$ cat src/rtl/alu_mul_ctrl.sv
// Shift-add multiplier controller that borrows a shared datapath ALU for its adds.
// Outside RUN the ALU ports simply forward the datapath's own pass_* operands.
module alu_mul_ctrl #(
  parameter int ITER_MAX = 32
) (
  input  logic        clk,
  input  logic        rst_n,
  input  logic        start,
  input  logic [31:0] op_a,
  input  logic [31:0] op_b,
  output logic        ready,
  output logic        busy,
  output logic        done,
  output logic [31:0] result,
  input  logic [3:0]  pass_ctl,
  input  logic [31:0] pass_a,
  input  logic [31:0] pass_b,
  output logic [3:0]  alu_ctl,
  output logic [31:0] alu_a,
  output logic [31:0] alu_b,
  input  logic [31:0] alu_out
);

  typedef enum logic [1:0] {IDLE = 2'd0, RUN = 2'd1, DONE = 2'd2} state_t;

  localparam logic [5:0] CNT_LAST = 6'(ITER_MAX - 1);

  state_t      state, nxt;
  logic [31:0] acc, mcand, mplier;
  logic [5:0]  cnt;

  always_ff @(posedge clk or negedge rst_n) begin
    if (!rst_n) state <= IDLE;
    else        state <= nxt;
  end

  // Early exit once no multiplier bits remain, so RUN length tracks op_b's msb.
  always_comb begin
    nxt = state;
    case (state)
      IDLE:    if (start) nxt = (op_b == 32'd0) ? DONE : RUN;
      RUN:     if (mplier[31:1] == 31'd0 || cnt == CNT_LAST) nxt = DONE;
      DONE:    nxt = IDLE;
      default: nxt = IDLE;
    endcase
  end

  always_comb begin
    ready   = (state == IDLE);
    busy    = (state == RUN);
    done    = (state == DONE);
    alu_ctl = pass_ctl;
    alu_a   = pass_a;
    alu_b   = pass_b;
    if (state == RUN) begin
      alu_ctl = 4'd0;
      alu_a   = acc;
      alu_b   = mcand;
    end
  end

  always_ff @(posedge clk or negedge rst_n) begin
    if (!rst_n) begin
      acc    <= '0;
      mcand  <= '0;
      mplier <= '0;
      cnt    <= '0;
    end else if (state == IDLE && start) begin
      acc    <= '0;
      mcand  <= op_a;
      mplier <= op_b;
      cnt    <= '0;
    end else if (state == RUN) begin
      if (mplier[0]) acc <= alu_out;
      mcand  <= mcand << 1;
      mplier <= mplier >> 1;
      cnt    <= cnt + 6'd1;
    end
  end

  assign result = acc;

endmodule

$ cat config.mk
export PLATFORM = asap7
export DESIGN_NAME = alu_mul_ctrl
export DESIGN_NICKNAME = d
export VERILOG_FILES = /design/src/rtl/alu_mul_ctrl.sv
export SDC_FILE = /design/constraint.sdc
export NUM_CORES = 1
export LEC_CHECK = 0
export BUFFER_PORTS_ARGS = -buffer_cell BUFx2_ASAP7_75t_R
export CAP_MARGIN = 20
export CORE_AREA = 1 1 15 15.2
export CORNER = WC
export DETAILED_ROUTE_END_ITERATION = 7
export DIE_AREA = 0 0 16 16.2
export HOLD_SLACK_MARGIN = 2.0
export PLACE_DENSITY_LB_ADDON = 0.12
export SETUP_SLACK_MARGIN = 20.0
export SLEW_MARGIN = 15
export SYNTH_ARGS = -nofsm -noshare
export SYNTH_HDL_FRONTEND = slang
export SYNTH_SLANG_ARGS = --single-unit
$ cat constraint.sdc
# times in ps, capacitances in fF
create_clock -name clk -period 420 [get_ports clk]
set_input_delay 63 -clock clk [delete_from_list [all_inputs] [get_ports clk]]
set_output_delay 63 -clock clk [all_outputs]
set_load 2 [all_outputs]
==> flow_summary.ini, run 1 <==
[outcome]
status = finished, violations left
violations = negative setup slack

[drt]
drc = 0
routedLengthm2_um = 942
vias = 8094
drt_wl_total_mm = 2.408
detailedRoute.firstIterationViolations = 207
m4RoutedLength_um = 238
route.detailed.wl_per_inst_um = 2.079
dr_wl_m3_mm = 1.090
drt-pass1-iter-count = 4
top_routing_layer_in_use = M5
average_vias_per_placed_instance = 6.990
antenna_left = 0

[die]
floorplan.initialDensity = 0.4489
design.core.area_sq_um = 195.6
fp.dieArea_sq_um = 259.2
std_cell_rows = 52
design.portCount = 270
die_h_um = 16.20
die-width_um = 16

[pwr]
power.combinational.fraction = 0.647
irDropWorstVdd_v = 0.005038
power.internal_w = 0.0009570
netSwitchingPower_w = 0.0006694
pwr_density_cell_mw_per_mm2 = 13260
leakage_power_total_nw = 1212
netSwitchingFraction = 0.4113
p_seq_frac = 0.277
clock_power_share = 0.076

[setup_path]
crit_top_cell = BUFx12f_ASAP7_75t_R
worst_path_fanout_max = 10
crit_path_class = flip-flop to output pin
cp_slowest_cell = DFFASRHQNx1_ASAP7_75t_R
timing.critical_path.cells = BUFx3 > NAND2x2 > BUFx12f > BUFx12f > NOR2x1 > AO21x1 > BUFx2
required_ps = 357
critPathLaunchType = flip-flop
arrival_ps = 425
cp-end-kind = output pin
critical-path-max-stage-delay_ps = 101

[cells_and_area]
syn2layout_area_growth_pct = 39.75
insertedDiodeCount = 0
finish.instance_area_sq_um = 122.7
finish.cell_count_without_fillers = 1158
nets = 1217
drive_gt1_frac = 0.3691

[clock_network]
clock_latency_ps = 97
root_buffer = BUFx4_ASAP7_75t_R
clock_tree.buffer_depth = 2
tritoncts = done
clkSlewWorstSetupHoldPaths_ps = 46
cts_inserted_buffers = 9
clock_sinks = 104
cts_h_tree_depth = 3

[global_routing]
grt_start_max_net_pins = 64
grt_pass1_vias = 7426
grt.total_usage = 0.1091
grt_pass1_wl_mm = 3.705
overflow_after_grt = 0

[placement]
placedCellCount = 1084
place_hpwl_mm = 1.622
placement.cell_area_sq_um = 112.9
i_o_buffers = 269
place.gp.congestion = 0.5593

[sta]
final.setup_skew_ps = 7.950
rsz_0062_raised_after_global_routing = true
finalSetupTns_ps = -3765
finalCritPeriodShare = 1.163
report.final.slew_viol_count = 0
finalWorstPathRequiredPeriod_ps = 488.4
hold_ws_ps = 8.212
finalSetupViolations = 69
hold_viol_final = 0
worst_margin_slew_ps = 168.1
final_critical_path_setup_slack_ps = -68.43
clock.fmax_mhz = 2047
slew_headroom = 0.4747

[synth]
top_cell_type_by_total_area_after_synthesis = DFFASRHQNx1_ASAP7_75t_R
synthArstFlopShare = 1.000
synthTopCellsByCount = AO21x1_ASAP7_75t_R (166), DFFASRHQNx1_ASAP7_75t_R (104), INVx1_ASAP7_75t_R (73)
yosys_reg_bits = 104
synthesis.area_sq_um = 87.80
syn_area_cell_sq_um = 0.1351
synthDistinctLibCells = 22
synth.most_common_cell = AO21x1_ASAP7_75t_R
synthesis.yosys.warnings = 1
synthesis.instances = 650
synth_top_cell_area_share = 0.4490
seq_area_frac_synth = 0.4490
ys.flop_type = DFFASRHQNx1_ASAP7_75t_R
ys_top_cells_by_area = DFFASRHQNx1_ASAP7_75t_R (45%), AO21x1_ASAP7_75t_R (17%), AND3x1_ASAP7_75t_R (6.8%)

[min_path]
holdCritPathClass = primary input to flip-flop

[job]
max_cap_viol_count = 0
## layout make-up
type / count / area [sq um]
Tie cell: 104 / 4.549
Multi-Input combinational cell: 408 / 40.81
Clock inverter: 2 / 0.1458
Fill cell: 1167 / 72.90
Inverter: 73 / 3.339
Sequential cell: 104 / 39.42
Clock buffer: 13 / 1.473
Tap cell: 104 / 3.033
Timing Repair Buffer: 350 / 29.93
## critical path, delay by kind of cell, from the launching register on
family	cells	cell delay, ps
AOI/OAI and AO/OA	1	37
buffers and inverters	4	142
DFF	1	101
and+or+nand+nor	2	41
## per-stage QoR
stage               setup slack, ps    util  power [W]
floorplan                     21.79       -   0.001159
global placement             -3.628  0.5772   0.001373
detailed placement           -6.117  0.5772   0.001376
CTS                          -65.33  0.6213   0.001612
global route                 -82.55  0.6273   0.001694
finish                       -68.43  0.6273   0.001628
## logic make-up (layout without fill, tap and decap cells)
kind of cell / Yosys count / in the layout / share of synthesized area
AO/OA/AOI/OAI: 237 / 237 / 0.2808
AND/OR/NAND/NOR: 171 / 171 / 0.1800
buffers and inverters: 137 / 438 / 0.08967
flip-flops: 104 / 104 / 0.4490
other: 1 / 104 / 0.0004982
## per-layer routing
metal	up-vias	track usage
M7	-	0
M6	0	0
M5	0	0.04226
M4	141	0.02958
M3	570	0.2033
M2	4357	0.2626
M1	3026	-
## worst paths after layout
kind	from	end	slack, ps	cells past startpoint
min in group asynchronous	rst_n	result[6]	23	3
min	alu_out[9]	result[9]	8	3
max in group asynchronous	rst_n	mplier[21]	249	4
min reg2reg	result[11]	result[11]	105	2
max	state[1]	alu_b[2]	-68	7
max reg2reg	state[1]	result[3]	3	8
## power by group through the flow
stage	sequential [W]	clock (W)	combinational [W]
2_1_floorplan	0.000446	0	0.000713
3_5_place_dp	0.000455	0	0.000921
6_report	0.000450	0.000124	0.00105
4_1_cts	0.000451	0.000125	0.00104
3_3_place_gp	0.000455	0	0.000918
5_1_grt	0.000458	0.000131	0.00111
## sequential cells by signal (all words and copies together) (netlist names)
name	flops
mplier	32
state	2
mcand	32
result	32
cnt	6
## layout by cell type, fill, tap and decap left out
master                   count
INVx3_ASAP7_75t_R            2
BUFx3_ASAP7_75t_R           25
AOI221x1_ASAP7_75t_R         1
NOR2x1_ASAP7_75t_R          29
BUFx8_ASAP7_75t_R            1
AOI211x1_ASAP7_75t_R        31
BUFx16f_ASAP7_75t_R          3
INVx5_ASAP7_75t_R            1
OR5x1_ASAP7_75t_R            5
BUFx12f_ASAP7_75t_R          8
OR4x2_ASAP7_75t_R            1
NAND2x1_ASAP7_75t_R          6
AO32x1_ASAP7_75t_R          32
BUFx24_ASAP7_75t_R           1
NOR2x2_ASAP7_75t_R           5
OA21x2_ASAP7_75t_R           3
OA211x2_ASAP7_75t_R          3
AND3x1_ASAP7_75t_R          68
TIEHIx1_ASAP7_75t_R        104
AO21x1_ASAP7_75t_R         166
OR3x1_ASAP7_75t_R            2
AND4x1_ASAP7_75t_R          40
BUFx6f_ASAP7_75t_R          13
INVx1_ASAP7_75t_R           70
AND2x2_ASAP7_75t_R           6
OR4x1_ASAP7_75t_R            6
OAI21x1_ASAP7_75t_R          1
BUFx2_ASAP7_75t_R          294
OR2x2_ASAP7_75t_R            2
INVx4_ASAP7_75t_R            2
BUFx4_ASAP7_75t_R           10
DFFASRHQNx1_ASAP7_75t_R    104
BUFx4f_ASAP7_75t_R           5
NAND2x2_ASAP7_75t_R          1
BUFx10_ASAP7_75t_R           3
## timing repair
action,in CTS,in global routing
endpoints found under the setup margin,152,104
gates resized for setup,74,13
hold endpoints to repair,69,5
hold buffers,34,4
gates cloned,9,3
pin swaps,1,0
setup buffers,8,1
(Power assumes the default switching activity.)
==> run 2, diff against run 1 <==
--- a/config.mk
+++ b/config.mk
@@ -13,6 +13,7 @@
 export DIE_AREA = 0 0 16 16.2
 export HOLD_SLACK_MARGIN = 2.0
 export PLACE_DENSITY_LB_ADDON = 0.12
+export RECOVER_POWER = 100
 export SETUP_SLACK_MARGIN = 20.0
 export SLEW_MARGIN = 15
 export SYNTH_ARGS = -nofsm -noshare
==> flow_summary.ini, run 2 (synthesis gave the netlist of run 1 again) <==
[outcome]
status = finished, violations left
violations = negative setup slack

[clock_network]
cts_h_tree_depth = 3
clock_sinks = 104
clkSlewWorstSetupHoldPaths_ps = 46
clock_latency_ps = 97
cts_inserted_buffers = 9
clock_tree.buffer_depth = 2
root_buffer = BUFx4_ASAP7_75t_R
tritoncts = done

[sta]
finalWorstPathRequiredPeriod_ps = 488.2
finalCritPeriodShare = 1.162
finalSetupViolations = 127
hold_viol_final = 0
clock.fmax_mhz = 2048
final_critical_path_setup_slack_ps = -68.19
rsz_0062_raised_after_global_routing = true
slew_headroom = 0.1238
report.final.slew_viol_count = 0
final.setup_skew_ps = 8.183
worst_margin_slew_ps = 280.4

[setup_path]
critPathLaunchType = flip-flop
crit-reg2reg-capture = result[3]
worst-r2r-cell-count = 8
crit_path_class = flip-flop to output pin
worst_path_fanout_max = 9
timing.critical_path.cells = INVx4 > NAND2x2 > BUFx12f > BUFx2 > BUFx2 > INVx4 > BUFx4f
required_ps = 357
regToRegStartpoint = state[1]
critical-path-max-stage-delay_ps = 117
ff2ff_setup_slack_ps = -17
cp-end-kind = output pin
endpoint = busy
crit_path_start = state[0]
arrival_ps = 425
cp_slowest_cell = DFFASRHQNx1_ASAP7_75t_R

[die]
die-width_um = 16
design.portCount = 270
design.core.area_sq_um = 195.6
die_h_um = 16.20
floorplan.initialDensity = 0.4489
std_cell_rows = 52
fp.dieArea_sq_um = 259.2

[drt]
antenna_left = 0
average_vias_per_placed_instance = 6.987
vias = 8091
route.detailed.wl_per_inst_um = 2.082
detailedRoute.firstIterationViolations = 223
drc = 0
drt_wl_total_mm = 2.411
drt-pass1-iter-count = 4

[global_routing]
grt_pass1_wl_mm = 3.705
grt_start_max_net_pins = 64
overflow_after_grt = 0
grt.total_usage = 0.1091
grt_pass1_vias = 7426

[placement]
placedCellCount = 1084
place.gp.congestion = 0.5593
i_o_buffers = 269
place_hpwl_mm = 1.622
place_worst_setup_slack_ps = -6.117

[cells_and_area]
finish.cell_count_without_fillers = 1158
nets = 1217
syn2layout_area_growth_pct = 39.02
drive_gt1_frac = 0.3691
layout_commonest_cell = BUFx2_ASAP7_75t_R
layout_common_cells = BUFx2_ASAP7_75t_R (298), AO21x1_ASAP7_75t_R (166), DFFASRHQNx1_ASAP7_75t_R (104), TIEHIx1_ASAP7_75t_R (104), INVx1_ASAP7_75t_R (70)
insertedDiodeCount = 0

[job]
max_cap_viol_count = 0

[pwr]
totalPowerFinal_w = 0.001618
pwr_density_cell_mw_per_mm2 = 13260
leakage_power_total_nw = 1193
irDropWorstVdd_v = 0.005041

[min_path]
worstHoldStart = alu_out[9]
holdCritPathClass = primary input to flip-flop
holdPathStages = 3
==> run 2: changes by cell type in the layout (fill, tap and decap cells not counted) <==
| cell | before | now |
|---|---|---|
| BUFx16f_ASAP7_75t_R | 3 | 2 |
| BUFx2_ASAP7_75t_R | 294 | 298 |
| BUFx3_ASAP7_75t_R | 25 | 27 |
| BUFx6f_ASAP7_75t_R | 13 | 9 |
| BUFx10_ASAP7_75t_R | 3 | 2 |
==> run 2: area by class of cell <==
type	count	area, sq um
Clock buffer	13	1.473
Clock inverter	2	0.1458
Fill cell	1172	73.54
Inverter	73	3.339
Multi-Input combinational cell	408	40.81
Sequential cell	104	39.42
Tap cell	104	3.033
Tie cell	104	4.549
Timing Repair Buffer	350	29.29
==> run 2: timing repair <==
item,4_1_cts,5_1_grt
setup buffers,8,1
gates cloned,9,3
hold buffers,34,4
setup endpoints to repair,152,104
endpoints found under the hold margin,69,5
pin swaps,1,0
resized for setup,74,13
==> run 2: worst min path at each step <==
stage,slack (ps),to
detailed placement,99,result[6]
global route,2,result[10]
global placement,99,result[6]
CTS,3,result[6]
finish,8,result[9]
floorplan,35,cnt[0]
==> run 2: through the flow <==
step           cell area [sq um]  setup TNS (ps)  hold WS, ps  utilization
3_5_place_dp               112.9          -63.16        98.77       0.5772
5_1_grt                    122.1           -5963        2.350       0.6240
6_report                   122.1           -4206        8.063       0.6240
4_1_cts                    121.5           -3940        2.995       0.6213
3_3_place_gp               112.9          -31.43        99.00       0.5772
2_1_floorplan              92.44               0        34.75            -
==> run 2: layer usage <==
layer | global-route usage | routed length [um] | vias to the layer above
M1 | - | - | 3026
M5 | 0.04226 | 136 | 0
M6 | 0 | 0 | 0
M4 | 0.02958 | 244 | 141
M2 | 0.2626 | 934 | 4344
M7 | 0 | 0 | -
M3 | 0.2033 | 1095 | 580
==> run 2: where the power goes <==
group / switching, W / total, W / leakage, nW / internal [W]
logic: 0.000523 / 0.00104 / 932 / 0.000520
registers: 0.0000720 / 0.000450 / 234 / 0.000378
clock network: 0.0000726 / 0.000124 / 27.3 / 0.0000511
total: 0.000668 / 0.00162 / 1190 / 0.000949
==> run 2: critical path, delay by kind of cell (launching register included) <==
kind / cells / cell delay, ps
flops: 1 / 117
buf+inv: 6 / 185
simple gates: 1 / 21
==> run 3, diff against run 2 <==
--- a/config.mk
+++ b/config.mk
@@ -12,7 +12,7 @@
 export DETAILED_ROUTE_END_ITERATION = 7
 export DIE_AREA = 0 0 16 16.2
 export HOLD_SLACK_MARGIN = 2.0
-export PLACE_DENSITY_LB_ADDON = 0.12
+export PLACE_DENSITY = 0.88
 export RECOVER_POWER = 100
 export SETUP_SLACK_MARGIN = 20.0
 export SLEW_MARGIN = 15
==> flow_summary.ini, run 3 (synthesis gave the netlist of run 1 again) <==
[pwr]
leakage_power_total_nw = 1249
pwr_density_cell_mw_per_mm2 = 13250
irDropWorstVdd_v = 0.003229

[min_path]
holdCritPathClass = primary input to flip-flop

[placement]
placement.cell_area_sq_um = 114.0
placedCellCount = 1095
i_o_buffers = 269
place_hpwl_mm = 1.766
place.gp.congestion = 0.5720
place_worst_setup_slack_ps = 5.990

[cells_and_area]
drive_gt1_frac = 0.3855
syn2layout_area_growth_pct = 42.48
layout_common_cells = BUFx2_ASAP7_75t_R (309), AO21x1_ASAP7_75t_R (166), DFFASRHQNx1_ASAP7_75t_R (104), TIEHIx1_ASAP7_75t_R (104), INVx1_ASAP7_75t_R (71)
final.fill_count = 979
finish.cell_count_without_fillers = 1191
finish.instance_area_sq_um = 125.1
insertedDiodeCount = 0
layout_commonest_cell = BUFx2_ASAP7_75t_R
nets = 1249

[die]
design.core.area_sq_um = 195.6
floorplan.initialDensity = 0.4489
fp.dieArea_sq_um = 259.2
design.portCount = 270
die-width_um = 16
die_h_um = 16.20
std_cell_rows = 52

[global_routing]
grt.total_usage = 0.1119
overflow_after_grt = 0
grt_start_max_net_pins = 76
grt_pass1_vias = 7806
grt_pass1_wl_mm = 3.825

[drt]
vias = 8463
route.detailed.wl_per_inst_um = 2.091
drc = 0
drt_wl_total_mm = 2.490
detailedRoute.firstIterationViolations = 324
antenna_left = 0
drt-pass1-iter-count = 6
average_vias_per_placed_instance = 7.106

[sta]
final.setup_skew_ps = 7.711
finalSetupTns_ps = -4847
worst_margin_slew_ps = 325.1
finalCritPeriodShare = 1.195
slew_headroom = -0.01598
final_critical_path_setup_slack_ps = -81.99
finalSetupViolations = 84
rsz_0062_raised_after_global_routing = true
hold_viol_final = 0
finalWorstPathRequiredPeriod_ps = 502.0
report.final.slew_viol_count = 22
clock.fmax_mhz = 1992

[clock_network]
clock_sinks = 104
cts_h_tree_depth = 3
cts_inserted_buffers = 9
clock_latency_ps = 98
clock_tree.buffer_depth = 2
tritoncts = done
root_buffer = BUFx4_ASAP7_75t_R
clkSlewWorstSetupHoldPaths_ps = 48

[setup_path]
ff2ff_setup_slack_ps = -8
worst_path_fanout_max = 60
critPathLaunchType = flip-flop
arrival_ps = 439
required_ps = 357
cp-end-kind = output pin
crit_path_class = flip-flop to output pin

[outcome]
violations = max-slew violations, negative setup slack
status = finished, violations left

[job]
max_cap_viol_count = 0
-- run 3: final cells by class --
type / count / area (sq um) / area share
clock buffers: 11 / 1.298 / 0.01037
clock inverters: 5 / 0.4666 / 0.003730
inverters: 73 / 3.251 / 0.02599
multi-input cells: 408 / 40.93 / 0.3272
flip-flops and latches: 104 / 39.42 / 0.3152
well taps: 104 / 3.033 / 0.02424
tie cells: 104 / 4.549 / 0.03636
repair buffers: 382 / 32.15 / 0.2570
-- run 3: worst paths after layout --
| check | from | to | cells after the start |
|---|---|---|---|
| worst max register to register | state[0] | cnt[1] | 6 |
| min in group asynchronous | rst_n | mplier[8] | 2 |
| worst min-delay path | alu_out[21] | result[21] | 3 |
| worst min register to register | result[13] | result[13] | 2 |
| max in group asynchronous | rst_n | result[1] | 3 |
| worst max-delay path | state[0] | alu_a[31] | 5 |
-- run 3: worst max-delay path, stage by stage, from the launching register on --
cell	delay (ps)
DFFASRHQNx1_ASAP7_75t_R	118
INVx4_ASAP7_75t_R	22
BUFx8_ASAP7_75t_R	56
AND3x1_ASAP7_75t_R	57
AO21x1_ASAP7_75t_R	27
BUFx2_ASAP7_75t_R	31
-- run 3: layer usage --
layer | wire length, um | vias up | track usage
M1 | - | 3091 | -
M2 | 797 | 4376 | 0.2526
M3 | 1189 | 845 | 0.2182
M4 | 342 | 149 | 0.03048
M5 | 161 | 2 | 0.04902
M6 | 0 | 0 | 0
M7 | 0 | - | 0
-- run 3: timing repair --
item,4_1_cts,5_1_grt
pin swaps,2,4
hold buffers,35,21
gates cloned,2,4
endpoints found under the setup margin,131,134
resized for setup,80,28
endpoints found under the hold margin,78,21
setup buffers,15,3
-- run 3: power by group --
group	leakage, nW	internal, W	total (W)	switching [W]
clock	30.2	0.0000500	0.000129	0.0000790
combinational	986	0.000545	0.00108	0.000529
sequential	234	0.000378	0.000453	0.0000746
-- run 3: per-stage QoR --
step	util	hold WS [ps]	power, W
6_report	0.6395	6.302	0.001657
5_1_grt	0.6395	2.108	0.001720
4_1_cts	0.6266	2.636	0.001626
3_5_place_dp	0.5827	99.54	0.001398
3_3_place_gp	0.5827	99.22	0.001383
2_1_floorplan	-	34.75	0.001159
